## src/rtl/vram_scanout.sv

```systemverilog
// rtl/vram_scanout.sv - VRAM scanout stage: owns the VRAM port, delays syncs to match
// read latency, and defers queued CPU writes to blanking cycles.
module vram_scanout #(
  parameter int                ADDR_W      = 16,
  parameter int                DATA_W      = 8,
  parameter int                RD_LAT      = 1,
  parameter int                FIFO_DEPTH  = 4,
  parameter logic [DATA_W-1:0] BLANK_COLOR = 8'h00,
  parameter logic              SYNC_IDLE   = 1'b1
) (
  input  logic                          CLK,
  input  logic                          RST,
  input  logic                          HSYNC_IN,
  input  logic                          VSYNC_IN,
  input  logic                          OE_IN,
  input  logic [ADDR_W-1:0]             ADDR_IN,
  input  logic                          WR_VALID,
  output logic                          WR_READY,
  input  logic [ADDR_W-1:0]             WR_ADDR,
  input  logic [DATA_W-1:0]             WR_DATA,
  output logic [ADDR_W-1:0]             MEM_ADDR,
  output logic                          MEM_WE,
  output logic [DATA_W-1:0]             MEM_WDATA,
  input  logic [DATA_W-1:0]             MEM_RDATA,
  output logic                          HSYNC,
  output logic                          VSYNC,
  output logic [DATA_W-1:0]             PIXEL,
  output logic                          PIX_VALID,
  output logic [$clog2(FIFO_DEPTH):0]   FIFO_LEVEL
);

  localparam int PTR_W = $clog2(FIFO_DEPTH);
  localparam int LVL_W = PTR_W + 1;

  logic [ADDR_W-1:0] fifo_addr [FIFO_DEPTH];
  logic [DATA_W-1:0] fifo_data [FIFO_DEPTH];
  logic [PTR_W-1:0]  wr_ptr;
  logic [PTR_W-1:0]  rd_ptr;
  logic [LVL_W-1:0]  level;
  logic              push;
  logic              pop;

  // Stage i carries what was sampled i+1 edges ago; the output register adds the last edge.
  logic [RD_LAT:0]   oe_d;
  logic [RD_LAT:0]   hs_d;
  logic [RD_LAT:0]   vs_d;

  assign WR_READY   = (level != LVL_W'(FIFO_DEPTH));
  assign FIFO_LEVEL = level;
  assign push       = WR_VALID & WR_READY;
  assign pop        = ~OE_IN & (level != '0);

  always_ff @(posedge CLK) begin
    if (push) begin
      fifo_addr[wr_ptr] <= WR_ADDR;
      fifo_data[wr_ptr] <= WR_DATA;
    end
  end

  always_ff @(posedge CLK or negedge RST) begin
    if (!RST) begin
      wr_ptr <= '0;
      rd_ptr <= '0;
      level  <= '0;
    end else begin
      if (push) wr_ptr <= wr_ptr + PTR_W'(1);
      if (pop)  rd_ptr <= rd_ptr + PTR_W'(1);
      case ({push, pop})
        2'b10:   level <= level + LVL_W'(1);
        2'b01:   level <= level - LVL_W'(1);
        default: level <= level;
      endcase
    end
  end

  // Scanout wins the port outright; writes only drain while OE_IN is low.
  always_ff @(posedge CLK or negedge RST) begin
    if (!RST) begin
      MEM_ADDR  <= '0;
      MEM_WE    <= 1'b0;
      MEM_WDATA <= '0;
    end else if (OE_IN) begin
      MEM_ADDR  <= ADDR_IN;
      MEM_WE    <= 1'b0;
    end else if (pop) begin
      MEM_ADDR  <= fifo_addr[rd_ptr];
      MEM_WDATA <= fifo_data[rd_ptr];
      MEM_WE    <= 1'b1;
    end else begin
      MEM_WE    <= 1'b0;
    end
  end

  always_ff @(posedge CLK or negedge RST) begin
    if (!RST) begin
      oe_d <= '0;
      hs_d <= {(RD_LAT+1){SYNC_IDLE}};
      vs_d <= {(RD_LAT+1){SYNC_IDLE}};
    end else begin
      oe_d <= {oe_d[RD_LAT-1:0], OE_IN};
      hs_d <= {hs_d[RD_LAT-1:0], HSYNC_IN};
      vs_d <= {vs_d[RD_LAT-1:0], VSYNC_IN};
    end
  end

  always_ff @(posedge CLK or negedge RST) begin
    if (!RST) begin
      PIXEL     <= BLANK_COLOR;
      PIX_VALID <= 1'b0;
      HSYNC     <= SYNC_IDLE;
      VSYNC     <= SYNC_IDLE;
    end else begin
      PIXEL     <= oe_d[RD_LAT] ? MEM_RDATA : BLANK_COLOR;
      PIX_VALID <= oe_d[RD_LAT];
      HSYNC     <= hs_d[RD_LAT];
      VSYNC     <= vs_d[RD_LAT];
    end
  end

endmodule

```

## config.mk

```make
export PLATFORM = ihp-sg13g2
export DESIGN_NAME = vram_scanout
export DESIGN_NICKNAME = d
export VERILOG_FILES = /design/src/rtl/vram_scanout.sv
export SDC_FILE = /design/constraint.sdc
export NUM_CORES = 1
export LEC_CHECK = 0
export BUFFER_PORTS_ARGS = -buffer_cell sg13g2_buf_2
export CORE_UTILIZATION = 55
export DETAILED_ROUTE_END_ITERATION = 7
export PLACE_DENSITY = 0.81
export SLEW_MARGIN = 20
export SYNTH_ARGS = -nofsm -noshare
export SYNTH_HDL_FRONTEND = slang
export SYNTH_SLANG_ARGS = --single-unit
```

## constraint.sdc

```tcl
create_clock -name CLK -period 1.2 [get_ports CLK]
set_input_delay 0.06 -clock CLK [delete_from_list [all_inputs] [get_ports CLK]]
set_output_delay 0.06 -clock CLK [all_outputs]
set_load 0.02 [all_outputs]
```

==> flow_summary.ini, run 1 <==
[route]
ant_nets = 0
metal2_length_mm = 12.47
drt_wl_total_mm = 22.00
first_iter_violations = 209
metal3_length_mm = 9.067
drc = 0
dr.pass1.iters = 4
routedWlPerCell_um = 28.65
via_per_inst = 5.688
wl_metal4_um = 454
vias = 4368

[timing]
slew_violations = 0
hold_viol = 0
tightest_slew_ns = 0.2683
final.period_utilization_pct = 96.17
whs_ns = 0.1646
fmax_ghz = 0.8665
setup_viol = 0
layout_setup_ws_ns = 0.04592
fin_skew_ns = 0.008200
period_minus_slack_ns = 1.154
relSlewSlack_pct = 89.30
finalSetupTns_ns = 0
drv_fanout = 1

[cts]
cts_tree = built
htree_levels = 5
clkSlewWorstSetupHoldPaths_ns = 0.03
cts_sinks = 145
clockBufferDepth = 3
clk_latency_ns = 0.37
root_buffer = buf_8
numCtsBuffers = 49

[worst_setup_path]
crit_start = FIFO_LEVEL[1]$_DFFE_PN0P_
arrival_ns = 1.40
cp_max_fo = 8
critPathRequiredTime_ns = 1.44
cp-end-kind = flip-flop
cp-start-kind = flip-flop
crit_type = reg -> reg
r2r-end = fifo_addr[0][2]$_DFFE_PP_
r2r-start = FIFO_LEVEL[1]$_DFFE_PN0P_
rr_worst_depth = 6
rrSetupSlack_ns = 0.05

[global_routing]
track_usage_pct = 9.087
antenna_found_initial = 0
grt_pass1_wl_mm = 34.24
grt_pass1_vias = 4783
grt-ovfl-total = 0
grt_max_degree = 17

[synth]
syn_area_sq_um = 11680
synth_seq_cells = 145
syn_inst = 435
yosysWarnings = 1
syn_area_per_cell_sq_um = 26.84
ys_seq_area_share_pct = 60.85
synthDistinctLibCells = 31

[placement]
dp_hpwl_mm = 14.97
place_inst = 646
pre_cts_slack_ns = 0.004019
portBuffers = 93
dpl_cell_area_sq_um = 12950
place.gp.congestion = 0.5277

[final_layout]
final_cell_count_no_fill = 768
fin_area_sq_um = 15500
nets = 809
syn2layout_area_growth_pct = 32.79
drive_gt1_share_pct = 23.18
post-route-util_pct = 74.21
n_antenna_cell = 0

[min_path]
worst_hold_path.num_cells = 3
min_path_type = in -> reg
hold_end = hs_d[0]$_DFF_PN1_
worstHoldStart = HSYNC_IN

[floorplanning]
dieHeight_um = 180.7
die_x_um = 180.7
taps = 0
io_pins = 94
die-area_sq_um = 32650
coreArea_sq_um = 20890
rows = 38
initial_core_util_pct = 55.89

[power_and_ir_drop]
powerDensity_nw_per_um2 = 1362
finalPower_mw = 21.12
power_leakage_nw = 495.0
vdd.ir_drop.worst_mv = 13.25

[status]
violations = fanout limit
status = finished with violations

[job]
maxCapViolCount = 0
[kinds of logic (layout without fill, tap and decap cells)]
group / Yosys count / in the layout / synth area share [%]
XOR/XNOR: 4 / 4 / 0.4973
other: 1 / 96 / 0.06217
flip-flops: 145 / 145 / 60.85
multiplexers: 145 / 145 / 23.98
AO/OA/AOI/OAI: 56 / 56 / 4.979
buffers and inverters: 56 / 294 / 7.382
AND/OR/NAND/NOR: 28 / 28 / 2.254
[state kept, by name (all words and copies together), names as in the netlist]
register	count
MEM_ADDR	16
fifo_data	32
oe_d	2
HSYNC	1
PIX_VALID	1
vs_d	2
wr_ptr	2
hs_d	2
VSYNC	1
MEM_WDATA	8
rd_ptr	2
fifo_addr	64
FIFO_LEVEL	3
MEM_WE	1
PIXEL	8
[worst max path at each step]
stage | endpoint
floorplan | fifo_data[0][2]$_DFFE_PP_
global placement | fifo_addr[2][7]$_DFFE_PP_
detailed placement | fifo_addr[0][7]$_DFFE_PP_
CTS | fifo_data[0][1]$_DFFE_PP_
global route | fifo_addr[0][4]$_DFFE_PP_
finish | fifo_addr[0][2]$_DFFE_PP_
[critical path, cell delays in order (launching register included)]
cell,delay (ns)
dfrbpq_2,0.20
nor2_2,0.04
buf_2,0.09
a21o_2,0.16
or3_2,0.27
buf_8,0.13
mux2_1,0.15
[power by group]
part	internal [mW]	total, mW	switching (mW)
sequential	9.54	10.3	0.808
combinational	2.96	5.04	2.08
clock	3.99	5.73	1.75
[synthesized netlist by cell type, drive strengths merged]
master	number	area, sq um
dfrbpq	145	7103
mux2	137	2495
buf	33	736.6
a22oi	32	347.2
inv	23	125.2
a21oi	19	177.8
and2	9	81.65
mux4	8	304.8
nor2	4	36.29
nor2b	4	36.29
nand2	3	21.77
o21ai	3	27.22
xnor2	3	43.55
nand3	2	18.14
a21o	1	14.52
a221oi	1	14.52
and3	1	12.70
nand3b	1	12.70
nand4	1	10.89
nor3	1	9.072
nor4	1	10.89
or3	1	12.70
tiehi	1	7.258
xor2	1	14.52
[layout make-up]
type | instances | area, sq um
clock buffers | 49 | 1504
tie cells | 96 | 696.7
clock inverters | 15 | 81.65
flip-flops and latches | 145 | 7107
multi-input cells | 233 | 3705
inverters | 23 | 125.2
fillers | 761 | 5387
repair buffers | 207 | 2284
[per-layer routing]
metal / vias up / share of wire (%) / track usage [%]
Metal1: 2245 / - / -
Metal2: 2035 / 57 / 23.94
Metal3: 84 / 41 / 13.60
Metal4: 4 / 2.1 / 0
Metal5: - / 0.036 / 0
[cells in the final DEF (no fill, tap or decap), types with 16 or more instances in the layout]
master and count:
a21oi_1 18, a22oi_1 32, buf_1 37, buf_16 16, buf_2 109, buf_8 38, dfrbpq_1 143, dlygate4sd3_1 53
inv_1 38, mux2_1 132, tiehi 96
[repair_timing]
item	in CTS	in global routing
gates resized for setup	2	11
setup buffers	0	5
pin swaps	0	2
hold endpoints to repair	127	0
hold buffers	53	0
endpoints found under the setup margin	2	87
Note: power is estimated with default switching activity, not from simulation.
==> run 2, diff against run 1 <==
--- a/config.mk
+++ b/config.mk
@@ -5,10 +5,11 @@
 export SDC_FILE = /design/constraint.sdc
 export NUM_CORES = 1
 export LEC_CHECK = 0
-export BUFFER_PORTS_ARGS = -buffer_cell sg13g2_buf_2
+export BUFFER_PORTS_ARGS = -buffer_cell sg13g2_buf_4
 export CORE_UTILIZATION = 55
 export DETAILED_ROUTE_END_ITERATION = 7
 export PLACE_DENSITY = 0.81
+export SETUP_SLACK_MARGIN = 0.05
 export SLEW_MARGIN = 20
 export SYNTH_ARGS = -nofsm -noshare
 export SYNTH_HDL_FRONTEND = slang
==> run 2 against run 1 <==
  * The run still ends with fanout limit unresolved
  * Sequential power hardly changed
  * First-iteration DRC count is 25% higher
  * Die area stayed put
  * Critical path depth is 1 lower
  * Core utilization is 2.4 points higher
  * Routed wire length is 0.96% lower
  * Final cell count is 0.26% lower
  * Final area is 3.2% higher
  * Worst hold slack worse by 0.11 ns
  * Non-clock buffer count is 2 lower
  * Register-to-register slack better by 0.04 ns
  * Total power is 1.2% higher
==> flow_summary.ini, run 2 (synthesis results as in run 1) <==
[worst_setup_path]
arrival_ns = 1.36
rrSetupSlack_ns = 0.08
r2r-end = fifo_data[0][7]$_DFFE_PP_
cp-end-kind = flip-flop
crit_type = reg -> reg
rr_worst_depth = 5
path_cells = nor2_2, a21o_2, or3_1, buf_2, mux2_2
crit_family = simple AND/OR/NAND/NOR gates
worst-path-buf-inv = 1
crit_path_max_incr_delay_ns = 0.23
critPathRequiredTime_ns = 1.44
r2r-start = FIFO_LEVEL[0]$_DFFE_PN0P_
cp_max_fo = 6
cp-start-kind = flip-flop
cp_slowest_cell = dfrbpq_1

[final_layout]
biggestRegsByFlops = fifo_addr: 64 flops, fifo_data: 32 flops, MEM_ADDR: 16 flops
n_antenna_cell = 0
largest_reg_flops = 64
nets = 807
layout_commonest_cell = dfrbpq_1
syn2layout_area_growth_pct = 37.02
drive_gt1_share_pct = 22.98
regMostFlops = fifo_addr
final_cell_mix = 145 x dfrbpq_1, 132 x mux2_1, 98 x buf_4

[route]
first_iter_violations = 261
wl_metal4_um = 769
routedWlPerCell_um = 28.45
drc = 0
dr.pass1.iters = 4
metal2_length_mm = 12.50
metal3_length_mm = 8.516
drt_wl_total_mm = 21.79
vias = 4344
ant_nets = 0
via_per_inst = 5.671

[cts]
clockBufferDepth = 3
root_buffer = buf_8
cts_tree = built
clk_latency_ns = 0.36
clkSlewWorstSetupHoldPaths_ns = 0.03
cts_sinks = 145
numCtsBuffers = 49
htree_levels = 5

[timing]
fin_skew_ns = 0.006655
relSlewSlack_pct = 88.27
slew_violations = 0
setup_viol = 0
finalSetupTns_ns = 0
whs_ns = 0.05858
hold_viol = 0
drv_fanout = 1
tightest_slew_ns = 0.2940
grt_setup_unrepaired = true
final.period_utilization_pct = 93.06
period_minus_slack_ns = 1.117
fmax_ghz = 0.8955

[min_path]
hold_end = MEM_ADDR[9]$_DFFE_PN0P_
worst_hold_path.num_cells = 4
min_path_type = in -> reg
worstHoldStart = OE_IN

[power_and_ir_drop]
vdd.ir_drop.worst_mv = 17.40
powerDensity_nw_per_um2 = 1336
power_leakage_nw = 479.1
finalPower_mw = 21.37

[floorplanning]
initial_core_util_pct = 55.89
dieHeight_um = 180.7
die-area_sq_um = 32650
coreArea_sq_um = 20890
taps = 0
io_pins = 94
die_x_um = 180.7
rows = 38

[status]
violations = fanout limit
status = finished with violations

[placement]
portBuffers = 93
dp_hpwl_mm = 15.06
place.gp.congestion = 0.5225

[global_routing]
grt-ovfl-total = 0
track_usage_pct = 9.110
grt_pass1_wl_mm = 34.07
antenna_found_initial = 0
grt_max_degree = 17
grt_pass1_vias = 4756

[job]
maxCapViolCount = 0
run 2: changes by cell type in the layout (fill, tap and decap cells not counted), sizes merged:
cell and delta:
dlygate4sd3 -1, buf -1
run 2: final cells by class:
cell class / instances / area [sq um]
tie: 96 / 696.7
clock buffer: 49 / 1504
clock inverter: 15 / 81.65
fill: 717 / 4893
inverter: 23 / 125.2
multi-input combinational: 233 / 3710
timing repair buffer: 205 / 2776
sequential: 145 / 7103
run 2: worst max-delay path by stage:
stage | from | endpoint | slack, ns | cells past startpoint
floorplan | FIFO_LEVEL[0]$_DFFE_PN0P_ | fifo_data[0][2]$_DFFE_PP_ | 0.08 | 7
global placement | FIFO_LEVEL[0]$_DFFE_PN0P_ | fifo_addr[0][7]$_DFFE_PP_ | 0.1 | 5
detailed placement | FIFO_LEVEL[0]$_DFFE_PN0P_ | fifo_addr[1][7]$_DFFE_PP_ | 0.03 | 5
CTS | FIFO_LEVEL[0]$_DFFE_PN0P_ | fifo_data[3][2]$_DFFE_PP_ | 0.06 | 5
global route | FIFO_LEVEL[0]$_DFFE_PN0P_ | fifo_data[0][7]$_DFFE_PP_ | 0.03 | 5
finish | FIFO_LEVEL[0]$_DFFE_PN0P_ | fifo_data[0][7]$_DFFE_PP_ | 0.08 | 5
run 2: routing by layer:
metal | part of all wire [%] | vias to the layer above | track usage (%)
Metal5 | 0 | - | 0
Metal3 | 39 | 132 | 12.81
Metal4 | 3.5 | 0 | 0.2735
Metal2 | 57 | 1974 | 24.82
Metal1 | - | 2238 | -
run 2: worst register-to-register path, stage delays in order (launching register included):
cell      delay [ns]
dfrbpq_1        0.23
nor2_2          0.08
a21o_2          0.16
or3_1           0.21
buf_2           0.16
mux2_2          0.16
run 2: power breakdown:
group	switching (mW)	internal, mW
registers	0.839	9.53
clock network	1.75	3.98
logic	2.07	3.19
total	4.66	16.7
run 2: what timing repair did:
item,in CTS,in global routing
hold buffers,52,0
endpoints found under the setup margin,19,94
hold endpoints to repair,126,0
gates resized for setup,3,10
setup buffers,0,2
pin swaps,0,2
run 2: stage by stage:
| step | cells | area, sq um | util [%] | setup WS (ns) |
|---|---|---|---|---|
| 2_1_floorplan | 530 | 12370 | - | 0.08354 |
| 3_3_place_gp | 648 | 13490 | 64.58 | 0.09727 |
| 3_5_place_dp | 648 | 13490 | 64.58 | 0.03094 |
| 4_1_cts | 764 | 15930 | 76.26 | 0.05974 |
| 5_1_grt | 766 | 16000 | 76.58 | 0.02787 |
| 6_report | 766 | 16000 | 76.58 | 0.08327 |
==> run 3, diff against run 2 <==
--- a/config.mk
+++ b/config.mk
@@ -5,7 +5,7 @@
 export SDC_FILE = /design/constraint.sdc
 export NUM_CORES = 1
 export LEC_CHECK = 0
-export BUFFER_PORTS_ARGS = -buffer_cell sg13g2_buf_4
+export BUFFER_PORTS_ARGS = -buffer_cell sg13g2_buf_2
 export CORE_UTILIZATION = 55
 export DETAILED_ROUTE_END_ITERATION = 7
 export PLACE_DENSITY = 0.81
==> run 3 against run 2 <==
  * The run still ends with fanout limit unresolved
  * Register-to-register slack got worse by 0.03 ns
  * Highest routed layer unchanged
  * Critical path type unchanged
  * Core utilization fell by 2.3 points
  * Critical endpoint is now fifo_data[2][3]$_DFFE_PP_
  * Sequential power barely moved
  * Routed wire length rose by 3.8%
==> flow_summary.ini, run 3 (synthesis results as in run 1) <==
[final_layout]
seq_area_sq_um = 7107
post-route-util_pct = 74.23
drive_gt1_share_pct = 23.96
layout_commonest_cell = dfrbpq_1
final_cell_count_no_fill = 768
final_cell_mix = 143 x dfrbpq_1, 132 x mux2_1, 111 x buf_2
nets = 809
biggestRegsByFlops = fifo_addr: 64 flops, fifo_data: 32 flops, MEM_ADDR: 16 flops
fin_area_sq_um = 15510
syn2layout_area_growth_pct = 32.82
largest_reg_flops = 64
nFillCells = 755
multi_input_area_sq_um = 3709
n_antenna_cell = 0
regMostFlops = fifo_addr

[worst_setup_path]
rrSetupSlack_ns = 0.05
critPathRequiredTime_ns = 1.44
cp_slowest_cell = mux2_1
crit_cells = 7
cp-endpoint = fifo_data[2][3]$_DFFE_PP_
crit_start = FIFO_LEVEL[0]$_DFFE_PN0P_
worst-path-buf-inv = 3
arrival_ns = 1.39
cp-end-kind = flip-flop
cp_max_fo = 7
rr_worst_depth = 7
r2r-end = fifo_data[2][3]$_DFFE_PP_
crit_path_max_incr_delay_ns = 0.21
cp-start-kind = flip-flop
r2r-start = FIFO_LEVEL[0]$_DFFE_PN0P_
path_cells = nor2_2, a21oi_2, buf_1, nand3_1, buf_4, buf_2, mux2_1
crit_family = buffers and inverters
crit_type = reg -> reg

[timing]
final.period_utilization_pct = 95.62
fmax_ghz = 0.8715
hold_viol = 0
relSlewSlack_pct = 89.33
drv_fanout = 1
period_minus_slack_ns = 1.147
tightest_slew_ns = 0.2677
fin_skew_ns = 0.007319
grt_setup_unrepaired = true
finalSetupTns_ns = 0
whs_ns = 0.1649
setup_viol = 0
slew_violations = 0

[placement]
place.gp.congestion = 0.5277
dpl_cell_area_sq_um = 12950
dp_hpwl_mm = 14.97
portBuffers = 93
place_inst = 646

[floorplanning]
coreArea_sq_um = 20890
io_pins = 94
die_x_um = 180.7
initial_core_util_pct = 55.89
dieHeight_um = 180.7
die-area_sq_um = 32650
rows = 38
taps = 0

[power_and_ir_drop]
powerDensity_nw_per_um2 = 1365
vdd.ir_drop.worst_mv = 14.35
power_leakage_nw = 495.6

[route]
dr.pass1.iters = 4
drt_wl_total_mm = 22.62
drc = 0
vias = 4405
metal2_length_mm = 12.95
routedWlPerCell_um = 29.46
via_per_inst = 5.736
metal3_length_mm = 9.116
first_iter_violations = 233
wl_metal4_um = 560
ant_nets = 0

[cts]
numCtsBuffers = 49
htree_levels = 5
clkSlewWorstSetupHoldPaths_ns = 0.03
cts_tree = built
root_buffer = buf_8
cts_sinks = 145
clockBufferDepth = 3
clk_latency_ns = 0.37

[global_routing]
grt_pass1_wl_mm = 35.09
track_usage_pct = 9.348
antenna_found_initial = 0
grt_pass1_vias = 4840
grt-ovfl-total = 0
grt_max_degree = 17

[status]
violations = fanout limit
status = finished with violations

[job]
maxCapViolCount = 0

[min_path]
min_path_type = in -> reg
==> run 3: worst min path at each step <==
stage,start,end,slack (ns),cells after the start
6_report,HSYNC_IN,hs_d[0]$_DFF_PN1_,0.16,3
5_1_grt,HSYNC_IN,hs_d[0]$_DFF_PN1_,0.16,3
4_1_cts,HSYNC_IN,hs_d[0]$_DFF_PN1_,0.14,3
3_5_place_dp,HSYNC_IN,hs_d[0]$_DFF_PN1_,0.17,2
3_3_place_gp,VSYNC_IN,vs_d[0]$_DFF_PN1_,0.17,2
2_1_floorplan,OE_IN,oe_d[0]$_DFF_PN0_,0.09,0
==> run 3: layout make-up <==
cell class              count  area share (%)
flip-flops and latches    145           45.83
clock buffers              49           9.699
tie cells                  96           4.493
inverters                  23          0.8073
multi-input cells         233           23.91
repair buffers            207           14.73
clock inverters            15          0.5265
==> run 3: tightest hold or removal path: cells and delay by family <==
family / cells / cell delay (ns)
buf+inv: 3 / 0.43
==> run 3: where the power goes <==
part,switching (mW),internal (mW)
combinational,2.12,2.96
clock,1.75,3.99
sequential,0.824,9.54
total,4.69,16.5
==> run 3: routing by layer <==
layer | part of all wire, % | global-route usage [%]
Metal2 | 57 | 24.97
Metal3 | 40 | 13.74
Metal4 | 2.5 | 0
Metal5 | 0 | 0
==> run 3: per-stage QoR <==
step	total power [mW]	setup slack, ns
2_1_floorplan	14.12	0.08354
3_3_place_gp	14.90	0.02944
3_5_place_dp	15.10	0.004019
4_1_cts	21.03	0.05008
5_1_grt	21.99	0.01408
6_report	21.18	0.05252
==> run 3: what timing repair did <==
action / in CTS / in global routing
pin swaps: 2 / 1
setup buffers: 3 / 2
hold buffers: 53 / 0
setup endpoints to repair: 60 / 85
resized for setup: 7 / 12
endpoints found under the hold margin: 127 / 0
